### src/rtl/fp_pkg.sv
// Shared definitions for the pipelined floating-point add/subtract unit.
//   RM_*   : rounding-mode encodings presented on the rm port
//   FLG_*  : bit positions inside the 4-bit flags vector
//   canon_qnan : canonical quiet NaN pattern {0, all-ones exponent, 1, 0...}
//                for a given exponent/fraction width (formats up to 64 bits)
package fp_pkg;

    localparam logic [1:0] RM_RNE = 2'b00;   // round to nearest, ties to even
    localparam logic [1:0] RM_RTZ = 2'b01;   // round toward zero
    localparam logic [1:0] RM_RUP = 2'b10;   // round toward +inf
    localparam logic [1:0] RM_RDN = 2'b11;   // round toward -inf

    localparam int FLG_NV = 3;               // invalid operation
    localparam int FLG_OF = 2;               // overflow
    localparam int FLG_UF = 1;               // underflow
    localparam int FLG_NX = 0;               // inexact

    // Canonical qNaN right-aligned in 64 bits; the caller keeps the low 1+exp_w+man_w bits.
    function automatic logic [63:0] canon_qnan(input int exp_w, input int man_w);
        return (((64'd1 << exp_w) - 64'd1) << man_w) | (64'd1 << (man_w - 1));
    endfunction

endpackage

### src/rtl/fp_lzc.sv
// Leading-zero counter.
//   value : input vector, MSB first
//   count : number of zeros above the most significant set bit (WIDTH when value is 0)
module fp_lzc #(
    parameter  int WIDTH = 27,
    localparam int CW    = $clog2(WIDTH + 1)
) (
    input  logic [WIDTH-1:0] value,
    output logic [CW-1:0]    count
);

    // Scan upward so the highest set bit is the last one to assign the count.
    always_comb begin
        count = CW'(WIDTH);
        for (int i = 0; i < WIDTH; i++) begin
            if (value[i]) begin
                count = CW'(WIDTH - 1 - i);
            end else begin
                count = count;
            end
        end
    end

endmodule

### src/rtl/fp_addsub_pipe.sv
// Four-stage pipelined IEEE-754 add/subtract with flush-to-zero subnormals,
// four rounding modes, exception flags and a valid/ready handshake.
//   clk, clrn            : clock, synchronous active-high reset
//   in_valid/in_ready    : operation handshake (a, b, sub, rm, in_tag)
//   a, b                 : operands {sign, exp, frac}; sub=1 computes a-b
//   rm                   : rounding mode (fp_pkg RM_*)
//   out_valid/out_ready  : result handshake (result, out_tag, flags)
//   flags                : {invalid, overflow, underflow, inexact} for this result
// Stages: S1 unpack/swap/align, S2 significand add, S3 normalise, S4 round into
// the output registers. All stages move together whenever the output can advance.
module fp_addsub_pipe
    import fp_pkg::*;
#(
    parameter int EXP_W = 8,
    parameter int MAN_W = 23,
    parameter int TAG_W = 4
) (
    input  logic                   clk,
    input  logic                   clrn,
    input  logic                   in_valid,
    output logic                   in_ready,
    input  logic [EXP_W+MAN_W:0]   a,
    input  logic [EXP_W+MAN_W:0]   b,
    input  logic                   sub,
    input  logic [1:0]             rm,
    input  logic [TAG_W-1:0]       in_tag,
    output logic                   out_valid,
    input  logic                   out_ready,
    output logic [EXP_W+MAN_W:0]   result,
    output logic [TAG_W-1:0]       out_tag,
    output logic [3:0]             flags
);

    localparam int W   = 1 + EXP_W + MAN_W;
    localparam int SW  = MAN_W + 4;            // hidden + fraction + guard/round/sticky
    localparam int EW  = EXP_W + 2;            // exponent with room for over/underflow
    localparam int TW  = 2 * MAN_W + 4;        // alignment window, wide enough to lose nothing below sticky
    localparam int LZW = $clog2(SW + 1);

    localparam logic [63:0]      QNAN_FULL = canon_qnan(EXP_W, MAN_W);
    localparam logic [W-1:0]     QNAN      = QNAN_FULL[W-1:0];
    localparam logic [EXP_W-1:0] EXP_ONES  = {EXP_W{1'b1}};
    localparam logic [EW-1:0]    EXP_ONE   = {{(EW-1){1'b0}}, 1'b1};

    logic advance_s;
    assign advance_s = !out_valid || out_ready;
    assign in_ready  = advance_s;

    // ---------------- S1: unpack, classify, swap, align ----------------
    logic               sign_a_s, sign_b_s;
    logic [EXP_W-1:0]   exp_a_s, exp_b_s;
    logic [MAN_W-1:0]   frac_a_s, frac_b_s;
    logic [MAN_W:0]     sig_a_s, sig_b_s;
    logic               a_nan_s, b_nan_s, a_inf_s, b_inf_s, a_snan_s, b_snan_s;
    logic               swap_s;
    logic               big_sign_s;
    logic [EXP_W-1:0]   big_exp_s, small_exp_s, diff_s;
    logic [MAN_W:0]     big_sig_s, small_sig_s;
    logic [TW-1:0]      wide_s;
    logic [SW-1:0]      small_ext_s;
    logic               spec_s, spec_nv_s;
    logic [W-1:0]       spec_res_s;

    assign sign_a_s = a[W-1];
    assign exp_a_s  = a[W-2:MAN_W];
    assign frac_a_s = a[MAN_W-1:0];
    assign sign_b_s = b[W-1] ^ sub;
    assign exp_b_s  = b[W-2:MAN_W];
    assign frac_b_s = b[MAN_W-1:0];

    assign a_nan_s  = (exp_a_s == EXP_ONES) && (frac_a_s != {MAN_W{1'b0}});
    assign b_nan_s  = (exp_b_s == EXP_ONES) && (frac_b_s != {MAN_W{1'b0}});
    assign a_inf_s  = (exp_a_s == EXP_ONES) && (frac_a_s == {MAN_W{1'b0}});
    assign b_inf_s  = (exp_b_s == EXP_ONES) && (frac_b_s == {MAN_W{1'b0}});
    assign a_snan_s = a_nan_s && !frac_a_s[MAN_W-1];
    assign b_snan_s = b_nan_s && !frac_b_s[MAN_W-1];

    // Zero exponent means zero (subnormals flushed), so no hidden bit and no fraction.
    assign sig_a_s = (exp_a_s == {EXP_W{1'b0}}) ? {(MAN_W+1){1'b0}} : {1'b1, frac_a_s};
    assign sig_b_s = (exp_b_s == {EXP_W{1'b0}}) ? {(MAN_W+1){1'b0}} : {1'b1, frac_b_s};
    assign swap_s  = {exp_b_s, sig_b_s} > {exp_a_s, sig_a_s};

    // Order operands so the larger magnitude is always "big".
    always_comb begin
        if (swap_s) begin
            big_sign_s  = sign_b_s;
            big_exp_s   = exp_b_s;
            big_sig_s   = sig_b_s;
            small_exp_s = exp_a_s;
            small_sig_s = sig_a_s;
        end else begin
            big_sign_s  = sign_a_s;
            big_exp_s   = exp_a_s;
            big_sig_s   = sig_a_s;
            small_exp_s = exp_b_s;
            small_sig_s = sig_b_s;
        end
    end

    assign diff_s = big_exp_s - small_exp_s;
    assign wide_s = {small_sig_s, {(MAN_W+3){1'b0}}} >> diff_s;

    // Align the smaller significand; very large shifts leave only a sticky bit.
    always_comb begin
        if (32'(diff_s) >= 32'(MAN_W + 3)) begin
            small_ext_s = {{(SW-1){1'b0}}, |small_sig_s};
        end else begin
            small_ext_s = {wide_s[TW-1:MAN_W+1], |wide_s[MAN_W:0]};
        end
    end

    // NaN and infinity operands produce a final result here and skip the arithmetic.
    always_comb begin
        spec_s     = 1'b1;
        spec_nv_s  = 1'b0;
        spec_res_s = QNAN;
        if (a_nan_s || b_nan_s) begin
            spec_nv_s = a_snan_s || b_snan_s;
        end else if (a_inf_s && b_inf_s) begin
            if (sign_a_s != sign_b_s) begin
                spec_nv_s = 1'b1;
            end else begin
                spec_res_s = {sign_a_s, EXP_ONES, {MAN_W{1'b0}}};
            end
        end else if (a_inf_s) begin
            spec_res_s = {sign_a_s, EXP_ONES, {MAN_W{1'b0}}};
        end else if (b_inf_s) begin
            spec_res_s = {sign_b_s, EXP_ONES, {MAN_W{1'b0}}};
        end else begin
            spec_s = 1'b0;
        end
    end

    logic               s1_valid_r, s1_sign_r, s1_sub_r, s1_spec_r, s1_spec_nv_r;
    logic [EXP_W-1:0]   s1_exp_r;
    logic [SW-1:0]      s1_big_r, s1_small_r;
    logic [1:0]         s1_rm_r;
    logic [TAG_W-1:0]   s1_tag_r;
    logic [W-1:0]       s1_spec_res_r;

    // Stage 1 registers: aligned operands and any special-case result.
    always_ff @(posedge clk) begin
        if (clrn) begin
            s1_valid_r <= 1'b0;
        end else if (advance_s) begin
            s1_valid_r    <= in_valid;
            s1_sign_r     <= big_sign_s;
            s1_sub_r      <= sign_a_s ^ sign_b_s;
            s1_exp_r      <= big_exp_s;
            s1_big_r      <= {big_sig_s, 3'b000};
            s1_small_r    <= small_ext_s;
            s1_rm_r       <= rm;
            s1_tag_r      <= in_tag;
            s1_spec_r     <= spec_s;
            s1_spec_nv_r  <= spec_nv_s;
            s1_spec_res_r <= spec_res_s;
        end
    end

    // ---------------- S2: significand add/subtract ----------------
    logic [SW:0] sum_s;
    // |big| >= |small|, so subtraction never goes negative.
    assign sum_s = s1_sub_r ? ({1'b0, s1_big_r} - {1'b0, s1_small_r})
                            : ({1'b0, s1_big_r} + {1'b0, s1_small_r});

    logic               s2_valid_r, s2_sign_r, s2_sub_r, s2_spec_r, s2_spec_nv_r;
    logic [EXP_W-1:0]   s2_exp_r;
    logic [SW:0]        s2_sum_r;
    logic [1:0]         s2_rm_r;
    logic [TAG_W-1:0]   s2_tag_r;
    logic [W-1:0]       s2_spec_res_r;

    // Stage 2 registers: raw sum with carry.
    always_ff @(posedge clk) begin
        if (clrn) begin
            s2_valid_r <= 1'b0;
        end else if (advance_s) begin
            s2_valid_r    <= s1_valid_r;
            s2_sign_r     <= s1_sign_r;
            s2_sub_r      <= s1_sub_r;
            s2_exp_r      <= s1_exp_r;
            s2_sum_r      <= sum_s;
            s2_rm_r       <= s1_rm_r;
            s2_tag_r      <= s1_tag_r;
            s2_spec_r     <= s1_spec_r;
            s2_spec_nv_r  <= s1_spec_nv_r;
            s2_spec_res_r <= s1_spec_res_r;
        end
    end

    // ---------------- S3: normalise ----------------
    logic [LZW-1:0] lz_s;
    logic [SW-1:0]  norm_s;
    logic [EW-1:0]  exp_n_s;
    logic           zero_s, uf_s;

    fp_lzc #(.WIDTH(SW)) u_lzc (
        .value (s2_sum_r[SW-1:0]),
        .count (lz_s)
    );

    // Carry-out shifts right one place (folding the lost bit into sticky); otherwise shift left.
    always_comb begin
        if (s2_sum_r[SW]) begin
            norm_s  = {s2_sum_r[SW:2], s2_sum_r[1] | s2_sum_r[0]};
            exp_n_s = {2'b00, s2_exp_r} + EXP_ONE;
        end else begin
            norm_s  = s2_sum_r[SW-1:0] << lz_s;
            exp_n_s = {2'b00, s2_exp_r} - EW'(lz_s);
        end
    end

    assign zero_s = (s2_sum_r == {(SW+1){1'b0}});
    assign uf_s   = !zero_s && (exp_n_s[EW-1] || (exp_n_s == {EW{1'b0}}));

    logic               s3_valid_r, s3_sign_r, s3_sub_r, s3_spec_r, s3_spec_nv_r;
    logic               s3_zero_r, s3_uf_r;
    logic [EW-1:0]      s3_exp_r;
    logic [SW-1:0]      s3_norm_r;
    logic [1:0]         s3_rm_r;
    logic [TAG_W-1:0]   s3_tag_r;
    logic [W-1:0]       s3_spec_res_r;

    // Stage 3 registers: normalised significand and exponent.
    always_ff @(posedge clk) begin
        if (clrn) begin
            s3_valid_r <= 1'b0;
        end else if (advance_s) begin
            s3_valid_r    <= s2_valid_r;
            s3_sign_r     <= s2_sign_r;
            s3_sub_r      <= s2_sub_r;
            s3_exp_r      <= exp_n_s;
            s3_norm_r     <= norm_s;
            s3_zero_r     <= zero_s;
            s3_uf_r       <= uf_s;
            s3_rm_r       <= s2_rm_r;
            s3_tag_r      <= s2_tag_r;
            s3_spec_r     <= s2_spec_r;
            s3_spec_nv_r  <= s2_spec_nv_r;
            s3_spec_res_r <= s2_spec_res_r;
        end
    end

    // ---------------- S4: round and pack ----------------
    logic [MAN_W:0]   mant_s;
    logic             guard_s, round_s, sticky_s, nx_s, inc_s, ovf_s, zsign_s;
    logic [MAN_W+1:0] rnd_s;
    logic [EW-1:0]    exp_r_s;
    logic [MAN_W-1:0] frac_r_s;
    logic [W-1:0]     res_s;
    logic [3:0]       flg_s;

    assign mant_s   = s3_norm_r[SW-1:3];
    assign guard_s  = s3_norm_r[2];
    assign round_s  = s3_norm_r[1];
    assign sticky_s = s3_norm_r[0];
    assign nx_s     = guard_s | round_s | sticky_s;

    // Round-increment decision for the selected mode.
    always_comb begin
        case (s3_rm_r)
            RM_RNE:  inc_s = guard_s & (round_s | sticky_s | mant_s[0]);
            RM_RTZ:  inc_s = 1'b0;
            RM_RUP:  inc_s = !s3_sign_r & nx_s;
            RM_RDN:  inc_s = s3_sign_r & nx_s;
            default: inc_s = 1'b0;
        endcase
    end

    assign rnd_s = {1'b0, mant_s} + {{(MAN_W+1){1'b0}}, inc_s};

    // Mantissa carry from rounding leaves 1.000... and bumps the exponent.
    always_comb begin
        if (rnd_s[MAN_W+1]) begin
            exp_r_s  = s3_exp_r + EXP_ONE;
            frac_r_s = rnd_s[MAN_W:1];
        end else begin
            exp_r_s  = s3_exp_r;
            frac_r_s = rnd_s[MAN_W-1:0];
        end
    end

    assign ovf_s   = exp_r_s >= {2'b00, EXP_ONES};
    // Exact cancellation gives +0 except in RDN; like-signed zeros keep their sign.
    assign zsign_s = s3_sub_r ? (s3_rm_r == RM_RDN) : s3_sign_r;

    // Final result and flag selection, specials taking priority.
    always_comb begin
        res_s = {W{1'b0}};
        flg_s = 4'b0000;
        if (s3_spec_r) begin
            res_s         = s3_spec_res_r;
            flg_s[FLG_NV] = s3_spec_nv_r;
        end else if (s3_zero_r) begin
            res_s = {zsign_s, {(W-1){1'b0}}};
        end else if (s3_uf_r) begin
            res_s         = {s3_sign_r, {(W-1){1'b0}}};
            flg_s[FLG_UF] = 1'b1;
            flg_s[FLG_NX] = 1'b1;
        end else if (ovf_s) begin
            flg_s[FLG_OF] = 1'b1;
            flg_s[FLG_NX] = 1'b1;
            case (s3_rm_r)
                RM_RNE:  res_s = {s3_sign_r, EXP_ONES, {MAN_W{1'b0}}};
                RM_RTZ:  res_s = {s3_sign_r, EXP_ONES - 1'b1, {MAN_W{1'b1}}};
                RM_RUP:  res_s = s3_sign_r ? {1'b1, EXP_ONES - 1'b1, {MAN_W{1'b1}}}
                                           : {1'b0, EXP_ONES, {MAN_W{1'b0}}};
                RM_RDN:  res_s = s3_sign_r ? {1'b1, EXP_ONES, {MAN_W{1'b0}}}
                                           : {1'b0, EXP_ONES - 1'b1, {MAN_W{1'b1}}};
                default: res_s = {s3_sign_r, EXP_ONES, {MAN_W{1'b0}}};
            endcase
        end else begin
            res_s         = {s3_sign_r, exp_r_s[EXP_W-1:0], frac_r_s};
            flg_s[FLG_NX] = nx_s;
        end
    end

    // Output registers; they hold while the consumer stalls.
    always_ff @(posedge clk) begin
        if (clrn) begin
            out_valid <= 1'b0;
            result    <= {W{1'b0}};
            out_tag   <= {TAG_W{1'b0}};
            flags     <= 4'b0000;
        end else if (advance_s) begin
            out_valid <= s3_valid_r;
            result    <= res_s;
            out_tag   <= s3_tag_r;
            flags     <= flg_s;
        end
    end

endmodule

### config.mk
export PLATFORM = ihp-sg13g2
export DESIGN_NAME = fp_addsub_pipe
export DESIGN_NICKNAME = d
export VERILOG_FILES = /design/src/rtl/fp_pkg.sv /design/src/rtl/fp_lzc.sv /design/src/rtl/fp_addsub_pipe.sv
export SDC_FILE = /design/constraint.sdc
export NUM_CORES = 1
export LEC_CHECK = 0
export BUFFER_PORTS_ARGS = -buffer_cell sg13g2_buf_2
export CORE_ASPECT_RATIO = 1.75
export CORE_MARGIN = 20
export CORE_UTILIZATION = 45
export DETAILED_ROUTE_END_ITERATION = 6
export HOLD_SLACK_MARGIN = 0.12
export PLACE_DENSITY_LB_ADDON = 0.3
export SLEW_MARGIN = 5
export SYNTH_ARGS = -nofsm -noshare
export SYNTH_HDL_FRONTEND = slang
export SYNTH_SLANG_ARGS = --single-unit
export TNS_END_PERCENT = 1
### constraint.sdc
create_clock -name clk -period 6.6 [get_ports clk]
set_clock_uncertainty 0.05 [all_clocks]
set_input_delay 0.66 -clock clk [delete_from_list [all_inputs] [get_ports clk]]
set_output_delay 0.66 -clock clk [all_outputs]
set_load 0.02 [all_outputs]
# --- After elaboration in Yosys (flattened, before gate mapping) ---
# Cells that the tools add are included.
word_totals:
  reg_bits: 304
  rom_bits: 0
  mem_count: 0
  mem_bits_rw: 0
  elab_cells: 163
  out_inout_bits: 42
  latch_bits: 0
classes:
  order_cmp: 3
  bitwise_logic: 11
  n_mul: 0
  n_reduce_logical: 30
  muxes: 65
  n_div: 0
  shift: 2
  add_sub_neg: 7
  eq_ne: 6
op_table:
  columns: ["op", "count"]
  rows:
  - ["32-bit 2-to-1 mux", 10]
  - ["32-bit case mux with 4 select lines", 1]
  - ["24-bit 2-to-1 mux", 4]
  - ["5-bit 2-to-1 mux", 16]
  - ["50-bit by 8-bit right shift with 50-bit output", 1]
  - ["24-bit OR reduction", 2]
  - ["23-bit zero test", 2]
  - ["23-bit nonzero test", 2]
  - ["32-bit > comparator", 1]
  - ["4-bit 2-to-1 mux", 8]
  - ["27-bit by 27-bit adder with 28-bit output", 1]
  - ["28-bit zero test", 1]
  - ["28-bit 2-to-1 mux", 1]
  - ["27-bit by 27-bit subtractor with 28-bit output", 1]
  - ["27-bit by 5-bit << shifter with 27-bit output", 1]
  - ["26-bit 2-to-1 mux", 1]
  - ["24-bit by 1-bit adder with 25-bit output", 1]
  - ["23-bit 2-to-1 mux", 1]
  - ["10-bit 2-to-1 mux", 2]
  - ["8-bit == test (second input constant)", 2]
  - ["8-bit zero test", 2]
  - ["8-bit 2-to-1 mux", 2]
  - ["1-bit 2-to-1 mux", 14]
  - ["10-bit by 1-bit adder with 10-bit output (second input constant)", 1]
  - ["other kinds (22)", 46]

# --- Depth between registers and ports, before layout ---
# Gate-level depths: netlist of the first run.
depth:
  depth_word: 32
  mapped_depth: 27
  depth_no_buf: 17

# --- Hierarchy ---
# A second synthesis of the first run with hierarchy kept.
hier_totals:
  cells_unflattened: 2534
  area_unflattened_um2: 34156.2
modules_own_cells:
  columns: ["mod", "instances", "cells_per_inst", "area_per_inst_um2", "seq_area_each_um2"]
  rows:
  - ["fp_addsub_pipe", 1, 2476, 33613.7, 10483.6]
  - ["fp_lzc", 1, 58, 542.5, 0.0]

# --- Worst setup path after synthesis of the first run ---
# No wires, ideal clock.
synth_path:
  path_type: "in2reg"
  startpoint: "input a[29]"
  endpoint: "register s1_small_r[0]"
  slack_ns: 3.094
  cell_stages: 25
  path_buffers: 8
  t_arrival_ns: 3.334
  required_ns: 6.428
  setup_ns: 0.122
  path_cell_list: "buf_8 or4_1 buf_2 buf_8 nor4_2 a21oi_1 or4_1 a21oi_2 and4_1 buf_2 and2_1 buf_2 a21oi_2 buf_8 a21o_2 nand2_2 buf_4 buf_8 mux2_1 mux2_1 or3_1 o21ai_1 and4_1 and4_1 o21ai_1"
synth_via:
  elab_chain_len: 8
  word_cells_on_any_way: 12
  classes_between: "add/sub (1); order compare (2); shift (1); mux (5); reduce/logical (3)"
synth_lines:
  columns: ["element", "line_no", "source"]
  rows:
  - ["from (decl)", "fp_addsub_pipe.sv:22", "input logic [EXP_W+MAN_W:0] a,"]
  - ["8-bit zero test", "fp_addsub_pipe.sv:79", "assign sig_a_s = (exp_a_s == {EXP_W{1'b0}}) ? {(MAN_W+1){1'b0}} : {1'b1, frac_a_s};"]
  - ["24-bit 2-to-1 mux", "fp_addsub_pipe.sv:79", null]
  - ["32-bit > comparator", "fp_addsub_pipe.sv:81", "assign swap_s = {exp_b_s, sig_b_s} > {exp_a_s, sig_a_s};"]
  - ["8-bit 2-to-1 mux", "fp_addsub_pipe.sv:85", "if (swap_s) begin"]
  - ["8-bit subtractor", "fp_addsub_pipe.sv:100", "assign diff_s = big_exp_s - small_exp_s;"]
  - ["50-bit by 8-bit right shift with 50-bit output", "fp_addsub_pipe.sv:101", "assign wide_s = {small_sig_s, {(MAN_W+3){1'b0}}} >> diff_s;"]
  - ["24-bit OR reduction", "fp_addsub_pipe.sv:108", "small_ext_s = {wide_s[TW-1:MAN_W+1], |wide_s[MAN_W:0]};"]
  - ["1-bit 2-to-1 mux *", "fp_addsub_pipe.sv:105", "if (32'(diff_s) >= 32'(MAN_W + 3)) begin"]
  - ["to (signal assigned)", "fp_addsub_pipe.sv:151", "s1_small_r <= small_ext_s;"]
  - ["to (decl)", "fp_addsub_pipe.sv:136", "logic [SW-1:0] s1_big_r, s1_small_r;"]
# Every way passes the cells marked *; elsewhere a longest branch is shown, timed or not.
# A chain may end at the register's enable or synchronous reset.

# --- Final worst setup path of the first run ---
# Same ends and word-level chain as after synthesis.

==> impl_metrics.tcl, run 1 <==
set metrics [dict create \
    antenna_cells 0 \
    final_nets 2786 \
    dp.cells 2677 \
    route.detailed.drc 0 \
    mostFrequentLayoutCells "o21ai_1, nand2_1, nor2_1" \
    cp-end-kind "flip-flop" \
    placed_cell_area_mm2 0.0344 \
    coreArea_mm2 0.0733 \
    r2r-start "s3_sign_r" \
    min_period_over_period 0.751 \
    yosysTopAreaCellShare 0.312 \
    dieWidth_um 247 \
    ant_nets 0 \
    wl_per_cell_um 29.6 \
    crit_start "a[29]" \
    postCtsHoldBufs 0 \
    worst_slack_ps 1650 \
    fanout_violations 0 \
    antenna_found_initial 0 \
    worst_pin_slew_ps 576 \
    grt_pass1_vias 16900 \
    cts-root-buf "buf_16" \
    yosysTopAreaCell "dfrbpq_1" \
    rsz0062_at_grt "no" \
    synth_area_leaders "dfrbpq_1, mux2_1, o21ai_1, nand2_1, buf_1" \
    hold_path.class "flip-flop to flip-flop" \
    required_ps 6680 \
    crit_type "input port to flip-flop" \
    rows 94 \
    worst_r2r_path_depth 19 \
    fmax_mhz 202 \
    synth-seq-cells 214 \
    ys_dominant_reg_cell "dfrbpq_1" \
    cp_max_fo 8 \
    utilization 0.490 \
    die_area_mm2 0.0991 \
    final_common_cell "o21ai_1" \
    cts_resized 0 \
    pre_cts_ws_ps 1590 \
    p_clk_frac 0.222 \
    holdWs_ps 234 \
    ios 117 \
    seqPwrFrac 0.466 \
    maxCapViolCount 0 \
    p_sw_mw 1.45 \
    crit_end "s1_small_r[0]" \
    io_buffers 116 \
    clock_latency_ps 250 \
    yosysSeqAreaShare 0.312 \
    avgSynthCellArea_um2 13.4 \
    dr.pass1.iters 5 \
    wl_metal3_mm 26.1 \
    power_mw 4.96 \
    grt_usage 0.104 \
    nFillCells 4454 \
    switching_share 0.292 \
    netlist_area_mm2 0.0336 \
    r2r_slack_ps 2840 \
    p_leak_nw 2490 \
    dp_hpwl_mm 67.5 \
    wl_metal2_mm 42.4 \
    num_tap_cells 0 \
    wl_mm 80.3 \
    htree_levels 2 \
    final-max-slew-violation-count 0 \
    route.top_layer_used "Metal5" \
    status "finished clean" \
    drt_iter0_drc 1736 \
    slew_headroom 0.770 \
    hold_violations 0 \
    gr-total-overflow 0 \
    clockBufferDepth 3 \
    gp_congestion 0.562 \
    drive_gt1_frac 0.0634 \
    clkSlewWorstSetupHoldPaths_ps 30 \
    metal4_length_mm 11.8 \
    post-cts-setup-buffers 0 \
    cp-start-kind "input port" \
    combPwrFrac 0.312 \
    ys_types 39 \
    clock-sinks 214 \
    yosysWarningCount 1 \
    fin_cells 2711 \
    syn_inst 2515 \
    design_area_mm2 0.0359 \
    hold_depth 2 \
    period_minus_slack_ps 4950 \
    vias 18700 \
    setup_tns_ps 0 \
    grt_max_degree 9 \
    vias_per_cell 6.90 \
    start_util 0.459 \
    arrival_ps 5040 \
    r2r-end "result[13]" \
    hold_start "s1_sign_r" \
    grt_pass1_wl_mm 121 \
    p_int_mw 3.51 \
    dieHeight_um 402 \
    finalSetupViolCount 0 \
    power_density_mw_per_mm2 138 \
    syn2layout_area_growth_pct 6.84 \
    cts_tree "done" \
    cts_made_buffers 32 \
    irDropWorstVdd_mv 2.18 \
]
==> synthesized netlist by cell type (60+ instances only) <==
master and number:
o21ai_1 290, nand2_1 257, buf_1 249, nor2_1 223
dfrbpq_1 214, a21oi_1 187, mux2_1 151, a22oi_1 105
inv_1 91, nand3_1 71, and2_1 62, a221oi_1 60
==> metal layers <==
metal,track usage,up-vias
Metal1,-,9041
Metal2,0.303,8382
Metal3,0.116,1257
Metal4,0.0228,19
Metal5,0,-
==> how the worst min path moves through the flow <==
stage / to / slack, ps
floorplan: s1_sign_r / 210
global placement: s1_sign_r / 220
detailed placement: s1_sign_r / 230
CTS: s1_sign_r / 240
global route: s1_sign_r / 250
finish: s1_sign_r / 230
==> layout make-up <==
class	instances	area (um2)	area share
sequential	214	10500	0.292
inverter	92	503	0.0140
clock buffer	33	1500	0.0417
multi-input combinational	1859	19500	0.543
clock inverter	1	7.26	0.000202
tie	214	1550	0.0432
timing repair buffer	298	2370	0.0661
==> flip-flops by register name (all words and copies together) (netlist names), 4 cells and up <==
| register | count |
|---|---|
| s2_exp_r | 8 |
| s2_sum_r | 28 |
| result | 32 |
| s1_big_r | 24 |
| s3_norm_r | 27 |
| s1_exp_r | 8 |
| s2_tag_r | 4 |
| s1_small_r | 27 |
| s3_exp_r | 10 |
| flags | 4 |
| s1_tag_r | 4 |
| s3_tag_r | 4 |
| out_tag | 4 |
==> power by group through the flow <==
stage	Combinational (mW)	Sequential, mW	Clock (mW)
3_3_place_gp	1.50	2.32	0
5_1_grt	1.70	2.35	1.16
3_5_place_dp	1.52	2.33	0
2_1_floorplan	1.26	2.23	0
4_1_cts	1.53	2.32	1.12
6_report	1.55	2.31	1.10
==> kinds of logic after synthesis <==
logic type / share of synthesized area
buffers and inverters: 0.108
XOR/XNOR: 0.0371
AO/OA/AOI/OAI: 0.207
flip-flops: 0.312
other: 0.000216
AND/OR/NAND/NOR: 0.234
multiplexers: 0.102
==> worst max-delay path: stages <==
cell,delay [ps]
buf_2,110
or4_1,260
buf_1,230
o21ai_1,220
a22oi_1,180
nand3_1,110
and2_1,100
nor4_1,490
nand2_1,220
o21ai_1,230
buf_1,210
buf_1,200
buf_1,200
buf_1,190
buf_1,180
nor2_1,90
nor2b_1,110
mux4_1,230
a221oi_1,140
or3_1,180
o21ai_1,100
and4_1,150
and4_1,160
o21ai_1,70
Power figures use the tool's default switching activity.
==> inputs of run 2 (changes only) <==
clock period = 4.6 ns   (was 6.6 ns; I/O delays follow)
==> impl_metrics.tcl, run 2 (synthesis gave the netlist of run 1 again) <==
set metrics [dict create \
    status "finished clean" \
    dieHeight_um 402 \
    regArea_mm2 0.0105 \
    htree_levels 2 \
    final_nets 2816 \
    cts-root-buf "buf_16" \
    num_tap_cells 0 \
    switching_share 0.293 \
    drive_gt1_frac 0.0649 \
    ios 117 \
    coreArea_mm2 0.0733 \
    start_util 0.459 \
    mostFrequentLayoutCells "o21ai_1, nand2_1, nor2_1" \
    clkSlewWorstSetupHoldPaths_ps 20 \
    hold_violations 0 \
    final_common_cell "o21ai_1" \
    syn2layout_area_growth_pct 7.58 \
    route.detailed.drc 0 \
    crit_type "input port to flip-flop" \
    finalSetupViolCount 0 \
    slew_headroom 0.759 \
    grt_most_used_layer "Metal2" \
    postCtsHoldBufs 0 \
    min_period_over_period 0.864 \
    p_sw_mw 2.09 \
    nFillCells 4412 \
    required_ps 4680 \
    dr.pass1.iters 5 \
    grt_pass1_vias 17000 \
    post-cts-setup-buffers 0 \
    largest_reg_flops 32 \
    multi_input_area_mm2 0.0195 \
    dieWidth_um 247 \
    vias 18800 \
    power_density_mw_per_mm2 197 \
    clockBufferDepth 3 \
    cp_max_fo 8 \
    seqPwrFrac 0.464 \
    holdWs_ps 235 \
    p_clk_frac 0.222 \
    largestRegisters "result x32, s2_sum_r x28" \
    irDropWorstVdd_mv 6.52 \
    dp_hpwl_mm 67.1 \
    rsz0062_at_grt "no" \
    gp_congestion 0.573 \
    power_mw 7.14 \
    wl_mm 79.8 \
    arrival_ps 4050 \
    clock-sinks 214 \
    drt_iter0_drc 1770 \
    top_register "result" \
    grtUsagemetal3 0.116 \
    cp-end-kind "flip-flop" \
    cp-start-kind "input port" \
    final-max-slew-violation-count 0 \
    cts_made_buffers 32 \
    grt_pass1_wl_mm 120 \
    grt_max_degree 9 \
    setup_tns_ps 0 \
    p_leak_nw 2480 \
    cts_resized 0 \
    period_minus_slack_ps 3970 \
    maxCapViolCount 0 \
    metal4_usage 0.0236 \
    fmax_mhz 252 \
    worst_pin_slew_ps 604 \
    combPwrFrac 0.314 \
    gr-total-overflow 0 \
    hold_path.class "flip-flop to flip-flop" \
    vias_per_cell 6.86 \
    antenna_found_initial 0 \
    wl_per_cell_um 29.1 \
    fanout_violations 0 \
    ant_nets 0 \
    cts_tree "done" \
    io_buffers 116 \
    rows 94 \
    antenna_cells 0 \
    utilization 0.493 \
    gr-usage-metal2 0.298 \
    p_int_mw 5.05 \
    grt_usage 0.103 \
    die_area_mm2 0.0991 \
    clock_latency_ps 260 \
]
==> run 2: changes by cell type in the layout (fill, tap and decap cells not counted) <==
cell   previous run  this run
buf_1           182       206
buf_4             0         1
buf_8             0         1
buf_2           116       120
==> run 2: routing by layer <==
metal | wire (um) | up-vias
Metal5 | 35 | -
Metal1 | - | 9101
Metal3 | 26200 | 1244
Metal2 | 41700 | 8434
Metal4 | 11900 | 16
==> run 2: power groups by stage <==
stage          logic [mW]  clock network (mW)  registers [mW]
6_report             2.24                1.58            3.31
3_5_place_dp         2.21                   0            3.34
4_1_cts              2.22                1.61            3.32
5_1_grt              2.45                1.68            3.36
2_1_floorplan        1.81                   0            3.20
3_3_place_gp         2.17                   0            3.32
==> run 2: worst paths after layout <==
| check | startpoint | slack [ps] | cells after the start | endpoint |
|---|---|---|---|---|
| worst max-delay path | a[29] | 630 | 21 | s1_small_r[0] |
| worst min-delay path | s1_spec_nv_r | 230 | 2 | s1_spec_nv_r |
| worst max register to register | s3_sign_r | 800 | 19 | result[14] |
| worst min register to register | s1_spec_nv_r | 230 | 2 | s1_spec_nv_r |
==> run 2: area by class of cell <==
cell class	count	area share
tie cells	214	0.0429
repair buffers	328	0.0725
clock buffers	33	0.0414
inverters	92	0.0139
multi-input cells	1859	0.539
clock inverters	1	0.000201
flip-flops and latches	214	0.290
==> run 2: worst max-delay path, stage by stage <==
cell     delay [ps]
buf_2           110
or4_1           340
buf_1           180
o21ai_1         290
a22oi_1         180
or3_1           180
a21o_1          130
a22oi_1         190
a21oi_2         170
a21oi_2         160
buf_1           200
buf_1           180
buf_1           160
mux2_1          200
mux4_1          270
nand3_1          70
nand3_1         100
o21ai_1         110
and4_1          150
and4_1          140
o21ai_1          70
==> run 2: stage by stage <==
stage               worst slack [ps]  area, um2  instances
finish                           627      36200       2741
global route                     390      36200       2741
CTS                              759      36200       2741
detailed placement               473      34700       2707
global placement                 482      34700       2707
floorplan                       1290      35200       2728
==> inputs of run 3 (changes only) <==
SYNTH_HIERARCHICAL = 1   (was default)
==> impl_metrics.tcl, run 3 <==
set metrics [dict create \
    period_minus_slack_ps 4270 \
    ios 117 \
    wl_per_cell_um 29.4 \
    wl_mm 81.8 \
    io_buffers 116 \
    ys_types 40 \
    cp_max_fo 8 \
    antenna_found_initial 0 \
    nFillCells 4535 \
    setup_tns_ps 0 \
    ant_nets 0 \
    yosysTopAreaCell "dfrbpq_1" \
    vias_per_cell 6.87 \
    slowest_delay_ps 290 \
    final-max-slew-violation-count 0 \
    slowest_stage "buf_1" \
    required_ps 4660 \
    drive_gt1_frac 0.0715 \
    coreArea_mm2 0.0746 \
    rows 95 \
    grt_usage 0.104 \
    hold_violations 0 \
    irDropWorstVdd_mv 13.6 \
    drt_iter0_drc 1602 \
    fin_cells 2785 \
    dieWidth_um 248 \
    power_density_mw_per_mm2 194 \
    cts-root-buf "buf_16" \
    cts_made_buffers 32 \
    wl_metal2_mm 43.0 \
    p_leak_nw 2520 \
    dieHeight_um 404 \
    gr-total-overflow 0 \
    synth.most_common_cell "nand2_1" \
    largest_reg_flops 32 \
    slew_headroom 0.764 \
    worst_pin_slew_ps 592 \
    finalSetupViolCount 0 \
    route.detailed.drc 0 \
    synth-seq-cells 214 \
    final_nets 2860 \
    vias 19100 \
    fmax_mhz 234 \
    yosysTopAreaCellShare 0.307 \
    metal4_length_mm 13.0 \
    ys_dominant_reg_cell "dfrbpq_1" \
    wl_metal3_mm 25.7 \
    yosysSeqAreaShare 0.307 \
    cts_tree "done" \
    cp-start-kind "input port" \
    antenna_cells 0 \
    utilization 0.493 \
    die_area_mm2 0.100 \
    cp-end-kind "flip-flop" \
    rsz0062_at_grt "no" \
    path_buf_inv 4 \
    maxCapViolCount 0 \
    clock-sinks 214 \
    clock_latency_ps 250 \
    cp_top_family "simple AND/OR/NAND/NOR gates" \
    htree_levels 2 \
    cts_resized 0 \
    netlist_area_mm2 0.0342 \
    status "finished clean" \
    clkSlewWorstSetupHoldPaths_ps 30 \
    yosysWarningCount 4 \
    crit_type "input port to flip-flop" \
    syn_inst 2534 \
    largestRegisters "result x32, s2_sum_r x28" \
    dr.pass1.iters 5 \
    final_common_cell "nand2_1" \
    grt_max_degree 9 \
    start_util 0.458 \
    arrival_ps 4340 \
    gp_congestion 0.589 \
    num_tap_cells 0 \
    path_cells "buf_2 -> or4_1 -> buf_1 -> o21ai_1 -> a22oi_1 -> nor2_1 -> nor4_1 -> nand4_1 -> nor3_2 -> a22oi_1 -> a21oi_2 -> buf_1 -> buf_1 -> nor2_1 -> a21oi_2 -> mux4_1 -> nand2_1 -> a22oi_1 -> nor2b_1 -> nand3b_1 -> nor4_1 -> a221oi_1" \
    postCtsHoldBufs 0 \
    hold_path.class "flip-flop to flip-flop" \
    fanout_violations 0 \
    min_period_over_period 0.929 \
    grt_pass1_vias 17300 \
    synth_area_leaders "dfrbpq_1, mux2_1, o21ai_1, nand2_1, buf_1" \
    synth.cells.most_frequent "nand2_1, o21ai_1, buf_1" \
    avgSynthCellArea_um2 13.5 \
    mostFrequentLayoutCells "nand2_1, o21ai_1, dfrbpq_1, tiehi, buf_1" \
    top_register "result" \
    post-cts-setup-buffers 0 \
    syn2layout_area_growth_pct 7.66 \
    clockBufferDepth 3 \
    grt_pass1_wl_mm 123 \
    dp.cells 2751 \
    dp_hpwl_mm 69.0 \
]
-- run 3: layout make-up --
class	count	area, um2	area share
Multi-Input combinational cell	1902	20100	0.546
Sequential cell	214	10500	0.285
Timing Repair Buffer	338	2710	0.0737
Tie cell	214	1550	0.0422
Clock buffer	33	1500	0.0407
Inverter	83	452	0.0123
Clock inverter	1	7.26	0.000197
-- run 3: logic make-up after synthesis --
family / synth area share
XOR/XNOR: 0.0391
buffers and inverters: 0.105
AND/OR/NAND/NOR: 0.246
AO/OA/AOI/OAI: 0.186
flip-flops: 0.307
other: 0.000212
multiplexers: 0.117
-- run 3: stage by stage --
| stage | hold WS (ps) | area, um2 | total power, mW | worst slack (ps) |
|---|---|---|---|---|
| 6_report | 228 | 36800 | 7.12 | 325 |
| 2_1_floorplan | 211 | 35700 | 4.97 | 1170 |
| 4_1_cts | 232 | 36800 | 7.12 | 482 |
| 5_1_grt | 247 | 36800 | 7.46 | 198 |
| 3_3_place_gp | 221 | 35300 | 5.47 | 290 |
| 3_5_place_dp | 224 | 35300 | 5.52 | 204 |
-- run 3: path summary, 6_finish.rpt --
check / start / end / slack (ps) / cells after the start
max: a[29] / s1_small_r[0] / 330 / 22
min: s2_sum_r[18] / s2_sum_r[18] / 230 / 2
max reg2reg: s3_rm_r[0] / result[12] / 730 / 20
min reg2reg: s2_sum_r[18] / s2_sum_r[18] / 230 / 2
-- run 3: routing by layer --
layer   GRT usage  up-vias  share of wire
Metal1          -     9195              -
Metal2      0.299     8553           0.53
Metal3      0.113     1362           0.31
Metal4     0.0289       22           0.16
Metal5          0        -         0.0010
-- run 3: tightest hold or removal path, stage by stage (launching register included) --
cell and delay (ps):
dfrbpq_1 170, nand2_1 40, o21ai_1 40
-- run 3: power breakdown --
| part | switching (mW) | total, mW | internal [mW] |
|---|---|---|---|
| sequential | 0.267 | 3.28 | 3.01 |
| combinational | 1.28 | 2.26 | 0.985 |
| clock | 0.539 | 1.58 | 1.04 |
